--- src/rtl/rf_wb_arbiter.sv ---
// Register-file write-port arbiter (ALU vs. load) with a per-register pending-write scoreboard.
// Define RF_ARB_FIXED_PRIO_EN to make the load source always win on contention.
module rf_wb_arbiter #(
   parameter int DATA_W = 32,
   parameter int ADDR_W = 5
) (
   input  logic              clk,
   input  logic              rstn,
   input  logic              alu_valid,
   input  logic [ADDR_W-1:0] alu_addr,
   input  logic [DATA_W-1:0] alu_data,
   output logic              alu_ready,
   input  logic              ld_valid,
   input  logic [ADDR_W-1:0] ld_addr,
   input  logic [DATA_W-1:0] ld_data,
   output logic              ld_ready,
   output logic              rf_wr,
   output logic [ADDR_W-1:0] rf_a3,
   output logic [DATA_W-1:0] rf_wd,
   input  logic              sb_set,
   input  logic [ADDR_W-1:0] sb_addr,
   output logic              sb_ready,
   input  logic [ADDR_W-1:0] chk_a1,
   input  logic [ADDR_W-1:0] chk_a2,
   output logic              hazard,
   input  logic              flush
);

   localparam int NREG = 2 ** ADDR_W;

   // Handshake: a source is accepted in any cycle where its valid and ready are
   // both high. ready is combinational from both valids, the priority state and
   // flush, so a source must not wait for ready before raising valid.

   logic              acc;
   logic [ADDR_W-1:0] acc_addr;
   logic [DATA_W-1:0] acc_data;
   logic              set_en;
   logic              dec_en;
   logic [NREG-1:0]   inc_vec;
   logic [NREG-1:0]   dec_vec;
   logic [1:0]        cnt_q [NREG];
   logic [1:0]        cnt_d [NREG];

`ifdef RF_ARB_FIXED_PRIO_EN
   assign ld_ready  = ld_valid & ~flush;
   assign alu_ready = alu_valid & ~ld_valid & ~flush;
`else
   logic ptr_q;

   // ptr_q = 0 favours ALU; it flips only when both sources contend
   assign alu_ready = alu_valid & (~ld_valid | ~ptr_q) & ~flush;
   assign ld_ready  = ld_valid & (~alu_valid | ptr_q) & ~flush;

   always_ff @(posedge clk) begin
      if (!rstn) begin
         ptr_q <= 1'b0;
      end else if (alu_valid && ld_valid && !flush) begin
         ptr_q <= ~ptr_q;
      end
   end
`endif

   assign acc      = alu_ready | ld_ready;
   assign acc_addr = alu_ready ? alu_addr : ld_addr;
   assign acc_data = alu_ready ? alu_data : ld_data;

   always_ff @(posedge clk) begin
      if (!rstn) begin
         rf_wr <= 1'b0;
         rf_a3 <= '0;
         rf_wd <= '0;
      end else begin
         rf_wr <= acc & (acc_addr != '0);
         if (acc) begin
            rf_a3 <= acc_addr;
            rf_wd <= acc_data;
         end
      end
   end

   assign sb_ready = (cnt_q[sb_addr] != 2'd3) | (sb_addr == '0);
   assign set_en   = sb_set & sb_ready & (sb_addr != '0) & ~flush;
   assign dec_en   = acc & (acc_addr != '0);

   always_comb begin
      inc_vec = '0;
      dec_vec = '0;
      if (set_en) inc_vec[sb_addr] = 1'b1;
      if (dec_en) dec_vec[acc_addr] = 1'b1;
   end

   // A set and a retire on the same register cancel; retire saturates at zero
   always_comb begin
      for (int r = 0; r < NREG; r++) begin
         cnt_d[r] = cnt_q[r];
         if (flush) begin
            cnt_d[r] = 2'd0;
         end else if (inc_vec[r] && !dec_vec[r]) begin
            cnt_d[r] = cnt_q[r] + 2'd1;
         end else if (dec_vec[r] && !inc_vec[r] && cnt_q[r] != 2'd0) begin
            cnt_d[r] = cnt_q[r] - 2'd1;
         end
      end
      cnt_d[0] = 2'd0;
   end

   always_ff @(posedge clk) begin
      if (!rstn) begin
         for (int r = 0; r < NREG; r++) cnt_q[r] <= 2'd0;
      end else begin
         for (int r = 0; r < NREG; r++) cnt_q[r] <= cnt_d[r];
      end
   end

   assign hazard = ((chk_a1 != '0) & (cnt_q[chk_a1] != 2'd0)) |
                   ((chk_a2 != '0) & (cnt_q[chk_a2] != 2'd0));

endmodule
--- config.mk ---
export PLATFORM = ihp-sg13g2
export DESIGN_NAME = rf_wb_arbiter
export DESIGN_NICKNAME = d
export VERILOG_FILES = /design/src/rtl/rf_wb_arbiter.sv
export SDC_FILE = /design/constraint.sdc
export NUM_CORES = 1
export LEC_CHECK = 0
export BUFFER_PORTS_ARGS = -buffer_cell sg13g2_buf_2
export CAP_MARGIN = 20
export CORE_MARGIN = 17
export CORE_UTILIZATION = 40
export DETAILED_ROUTE_END_ITERATION = 10
export HOLD_SLACK_MARGIN = 0.08
export PLACE_DENSITY_LB_ADDON = 0.12
export SYNTH_ARGS = -nofsm -noshare
export SYNTH_HDL_FRONTEND = slang
export SYNTH_SLANG_ARGS = --single-unit
--- constraint.sdc ---
create_clock -name clk -period 3.7 [get_ports clk]
set_input_delay 0.74 -clock clk [delete_from_list [all_inputs] [get_ports clk]]
set_output_delay 0.74 -clock clk [all_outputs]
set_load 0.05 [all_outputs]
==> out/results.ini, run 1 <==
[run_status]
outcome = complete, but fails checks
violations = max-fanout violations

[synth]
synth-compound-area-share_pct = 15.3
yosysWarningCount = 1
synth_seq_cells = 101
synth.cell_area_um2 = 13700
avgSynthCellArea_um2 = 14.8
seq_area_frac_synth_pct = 36.1
synth-simple-area-share_pct = 29.6
synth_mux_area_share_pct = 9.54
synthCells = 928
synth_comb_area_leader = simple AND/OR/NAND/NOR gates
synth_xor_area_share_pct = 1.27
synth_cell_types = 37

[detailed_routing]
drt-vias-per-instance = 6.05
vias = 7140
ant_nets = 0
remaining_drc_errors = 0
wl_um = 33000
drt-initial-drc-count = 363
wl_per_cell_um = 28.0
first_pass_iters = 5

[power]
irDropWorstVdd_mv = 6.97
p_leak_nw = 1150
pwr_density_cell_nw_per_um2 = 178

[global_route]
grt_use_total_pct = 9.12
first_global_vias = 7233
grt_first_pass_wirelength_um = 49600
grt_overflow = 0
grt_max_degree = 17
antenna_found_initial = 0

[sta]
finalSetupTns_ns = 0
drv_fanout = 1
fin_crit_ns = 2.86
finalHoldViolations = 0
setup_viol = 0
tightest_slew_ns = 0.641
fmax_ghz = 0.349
finalCritPeriodShare_pct = 77.4
rsz0062_at_grt = no
maxSlewViolCount = 0
finClkSkew_ns = 0.0190
slew_headroom_pct = 74.4

[placement]
post_dp_cell_area_um2 = 15200
place_congestion = 0.617
hpwl_um = 26700
portBuffers = 136

[clocking]
post-cts-setup-buffer-count = 0
clock_latency_ns = 0.31
clk_pin_slew_ns = 0.03
cts_hold_buf = 0
cts_sinks = 101
cts_tree = built
numCtsBuffers = 17
cts_resized = 0
root_buffer = buf_8
htreeDepth = 4
cts_buffer_depth = 2

[floorplan]
die_w_um = 219
die_area_um2 = 48000
die_h_um = 219
rows = 48
taps = 0
core_um2 = 33400
io-pin-count = 137
initial_core_util_pct = 41.0

[cells_and_area]
diodes = 0
area_growth_pct = 16.8
final_nets = 1266
drive_above_1_share_pct = 15.6
final_area_um2 = 16000

[worst_hold_path]
hp-class = reg -> reg

[worst_setup_path]
crit_path_max_fanout = 8
crit_family = buffers and inverters
cp.required_ns = 2.96
cp_slowest_cell = mux4_1
path_buf_inv = 4
cpMostUsedCell = buf_2
max_stage_delay_ns = 0.30
cp.arrival_ns = 2.12
critPathLaunchType = input port
crit_chain = buf_2 -> buf_1 -> mux4_1 -> mux2_1 -> a221oi_1 -> a22oi_1 -> inv_1 -> buf_2
end_kind = output pin
crit_type = in -> out

[flow_run]
cap_violations = 0

## where the power goes
group	internal, W	total, W	switching, W
Clock	0.000657	0.00101	0.000348
Sequential	0.00151	0.00153	0.0000115
Combinational	0.000115	0.000308	0.000193
Total	0.00229	0.00284	0.000553
## registers in the layout (all words and copies together) (netlist names)
| name | flops |
|---|---|
| cnt_q | 62 |
| rf_wd | 32 |
| rf_a3 | 5 |
| ptr_q | 1 |
| rf_wr | 1 |
## synth_stat cells, drive strengths merged
library cell | count | area (um2)
a21o | 4 | 50.8
a21oi | 52 | 483
a221oi | 34 | 494
a22oi | 7 | 75.9
and2 | 20 | 181
and3 | 19 | 241
and4 | 4 | 58.1
buf | 77 | 945
dfrbpq | 101 | 4950
inv | 30 | 169
mux2 | 30 | 544
mux4 | 20 | 762
nand2 | 73 | 537
nand2b | 24 | 218
nand3 | 22 | 200
nand3b | 15 | 191
nand4 | 7 | 76.2
nor2 | 147 | 1080
nor2b | 21 | 209
nor3 | 71 | 731
nor4 | 6 | 131
o21ai | 109 | 989
or2 | 20 | 181
or3 | 2 | 25.4
tiehi | 1 | 7.26
xnor2 | 3 | 43.5
xor2 | 9 | 131
## final timing paths
| kind | slack, ns | from | cells past startpoint | endpoint |
|---|---|---|---|---|
| worst max-delay path | 0.84 | sb_addr[1] | 8 | sb_ready |
| worst min-delay path | 0.31 | rf_wd[19]$_SDFFE_PN0P_ | 2 | rf_wd[19]$_SDFFE_PN0P_ |
| worst max register to register | 1.58 | ptr_q$_SDFFE_PN0P_ | 11 | cnt_q[1][0]$_SDFFE_PP0P_ |
| worst min register to register | 0.31 | rf_wd[19]$_SDFFE_PN0P_ | 2 | rf_wd[19]$_SDFFE_PN0P_ |
## stage by stage
step                      hold slack, ns  total power [W]  utilization, %  setup WS (ns)  std cells
after global placement             0.301          0.00185            45.4          0.752       1152
after global routing               0.323          0.00294            47.8          0.760       1180
final                              0.312          0.00284            47.8          0.837       1180
after detailed placement           0.305          0.00185            45.4          0.729       1152
after CTS                          0.314          0.00287            47.8          0.831       1180
after floorplan                    0.302          0.00175               -           1.05       1028
## layer usage
metal / routed length [um] / global-route usage [%]
Metal2: 16300 / 21.2
Metal3: 16000 / 15.8
Metal4: 657 / 0
Metal5: 31 / 0
## placed cells by master, fill, tap and decap left out, types with 9 or more instances in the layout
cell type	instances
nand3b_1	15
tiehi	101
nand2b_1	24
and2_1	20
or2_1	20
buf_16	16
a21oi_1	50
inv_1	40
nand3_1	22
nor2b_1	16
nor2_1	144
buf_1	65
buf_2	136
mux2_1	30
mux4_1	20
xor2_1	9
nor3_2	12
o21ai_1	109
dfrbpq_1	101
nor3_1	59
a221oi_1	34
and3_1	19
nand2_1	71
## cells by family (layout without fill, tap and decap cells)
logic type | count (synthesis) | in the layout
compound gates | 206 | 206
xor+xnor | 12 | 12
buf+inv | 107 | 259
flops | 101 | 101
mux | 50 | 50
other cells | 1 | 101
simple gates | 451 | 451
## worst reg2reg max path: stages (launching register included)
cell,delay [ns]
dfrbpq_1,0.22
nand2_2,0.10
nand2_2,0.08
buf_1,0.16
inv_4,0.05
buf_1,0.13
or3_1,0.16
a221oi_1,0.46
and3_1,0.28
o21ai_1,0.10
or2_1,0.12
a221oi_1,0.11
## layout make-up
class | count | area [um2]
repair buffers | 201 | 1710
flip-flops and latches | 101 | 4950
clock inverters | 11 | 59.9
multi-input cells | 719 | 7630
tie cells | 101 | 733
inverters | 30 | 169
clock buffers | 17 | 749
fillers | 2065 | 17400
Power figures use the tool's default switching activity.
==> run 2: changes to the inputs <==
- clock period: 3.7 -> 3 ns (I/O delays scaled with it)
==> out/results.ini, run 2 (synthesized netlist as in run 1, its figures left out) <==
[worst_setup_path]
cpMostUsedCell = buf_2
crit_chain = buf_2 -> buf_2 -> buf_2 -> mux2_1 -> nand3_1 -> nand3_1 -> nor3_1 -> a22oi_1 -> inv_1 -> buf_2
rr_worst_depth = 11
r2r_setup_slack_ns = 1.02
max_stage_delay_ns = 0.20
crit_path_max_fanout = 8
critPathLaunchType = input port
path_buf_inv = 5
worstReg2RegStart = ptr_q$_SDFFE_PN0P_
crit_type = in -> out
cp_slowest_cell = buf_2
cp.required_ns = 2.40
cp.arrival_ns = 1.98
crit_family = buffers and inverters
end_kind = output pin
regToRegEndpoint = cnt_q[24][0]$_SDFFE_PP0P_

[global_route]
grt_max_degree = 17
first_global_vias = 7472
grt_first_pass_wirelength_um = 49900
grt_use_total_pct = 9.10
grt_overflow = 0
antenna_found_initial = 0

[flow_run]
cap_violations = 0

[cells_and_area]
largest_reg_flops = 62
mostFrequentLayoutCell = nor2_1
final_cell_mix = 144 x nor2_1, 140 x buf_2, 109 x o21ai_1
top_register = cnt_q
reg.largest.list = cnt_q: 62 flops, rf_wd: 32 flops, rf_a3: 5 flops
fillers = 2081
diodes = 0
area_growth_pct = 17.1
regArea_um2 = 4950
final_util_pct = 48.0
multiInputGateArea_um2 = 7630
drive_above_1_share_pct = 15.9
layout.cells.non_filler = 1186
final_nets = 1272

[power]
p_switching_w = 0.000674
p_leak_nw = 1150
p_clk_share_pct = 35.3
design_power_total_w = 0.00350
irDropWorstVdd_mv = 3.62
p_sw_share_pct = 19.3
seqPwrFrac_pct = 53.8
p_comb_share_pct = 10.9
pwr_density_cell_nw_per_um2 = 218
internal-power_w = 0.00282

[worst_hold_path]
worstHoldEndpoint = rf_wd[26]$_SDFFE_PN0P_
hp-class = reg -> reg
min_path_cells = 2
min_from = rf_wd[26]$_SDFFE_PN0P_

[sta]
drv_fanout = 1
tightest_slew_ns = 0.609
fin_crit_ns = 2.58
maxSlewViolCount = 0
slew_headroom_pct = 75.7
holdWs_ns = 0.311
fmax_ghz = 0.387
finalHoldViolations = 0
finClkSkew_ns = 0.00467
setup_viol = 0
rsz0062_at_grt = no
finalCritPeriodShare_pct = 86.1
finalSetupTns_ns = 0

[floorplan]
die_area_um2 = 48000
die_h_um = 219
rows = 48
taps = 0
core_um2 = 33400
io-pin-count = 137
die_w_um = 219
initial_core_util_pct = 41.0

[clocking]
clk_pin_slew_ns = 0.03
root_buffer = buf_8
clock_latency_ns = 0.30
post-cts-setup-buffer-count = 0
cts_hold_buf = 0
cts_buffer_depth = 2
htreeDepth = 4
cts_sinks = 101
numCtsBuffers = 17
cts_resized = 0
cts_tree = built

[placement]
dp_cells = 1158
hpwl_um = 26500
place_congestion = 0.611
portBuffers = 136

[detailed_routing]
drt-vias-per-instance = 6.06
vias = 7189
wl_per_cell_um = 27.5
drt-initial-drc-count = 418
wl_um = 32600
ant_nets = 0
first_pass_iters = 5
remaining_drc_errors = 0

[run_status]
outcome = complete, but fails checks
violations = max-fanout violations

[run 2: cell count changes in the layout (fill, tap and decap cells not counted), sizes merged]
cell | before | now
buf | 218 | 224
[run 2: worst min-delay path, stage by stage, from the launching register on]
cell and delay (ns):
dfrbpq_1 0.18, nor2_1 0.06, nor3_1 0.04
[run 2: power by group through the flow]
stage          Sequential (W)  Combinational (W)  Clock (W)
2_1_floorplan         0.00196           0.000200          0
3_3_place_gp          0.00190           0.000379          0
3_5_place_dp          0.00190           0.000379          0
4_1_cts               0.00188           0.000380    0.00126
5_1_grt               0.00188           0.000415    0.00131
6_report              0.00188           0.000381    0.00123
[run 2: layer usage]
metal / global-route usage [%] / up-vias / wire length, um
Metal1: - / 3747 / -
Metal2: 20.7 / 3283 / 15700
Metal3: 16.1 / 155 / 15900
Metal4: 0.128 / 4 / 878
Metal5: 0 / - / 22
[run 2: final cells by class]
| cell class | instances | share of cell area, % |
|---|---|---|
| multi-input combinational | 719 | 47.6 |
| sequential | 101 | 30.8 |
| timing repair buffer | 207 | 10.9 |
| clock buffer | 17 | 4.67 |
| tie | 101 | 4.57 |
| inverter | 30 | 1.05 |
| clock inverter | 11 | 0.373 |
[run 2: per-stage QoR]
step                worst slack [ns]  cell area [um2]
CTS                            0.419            16000
detailed placement             0.281            15200
global placement               0.359            15200
floorplan                      0.631            14400
global route                   0.237            16000
finish                         0.416            16000
[run 2: how the worst max path moves through the flow]
stage / from / to / slack, ns / cells past startpoint
5_1_grt: sb_addr[1] / sb_ready / 0.24 / 10
2_1_floorplan: sb_addr[1] / sb_ready / 0.63 / 10
4_1_cts: sb_addr[1] / sb_ready / 0.42 / 10
3_5_place_dp: sb_addr[1] / cnt_q[14][0]$_SDFFE_PP0P_ / 0.28 / 14
3_3_place_gp: sb_addr[1] / cnt_q[14][0]$_SDFFE_PP0P_ / 0.36 / 14
6_report: sb_addr[1] / sb_ready / 0.42 / 10
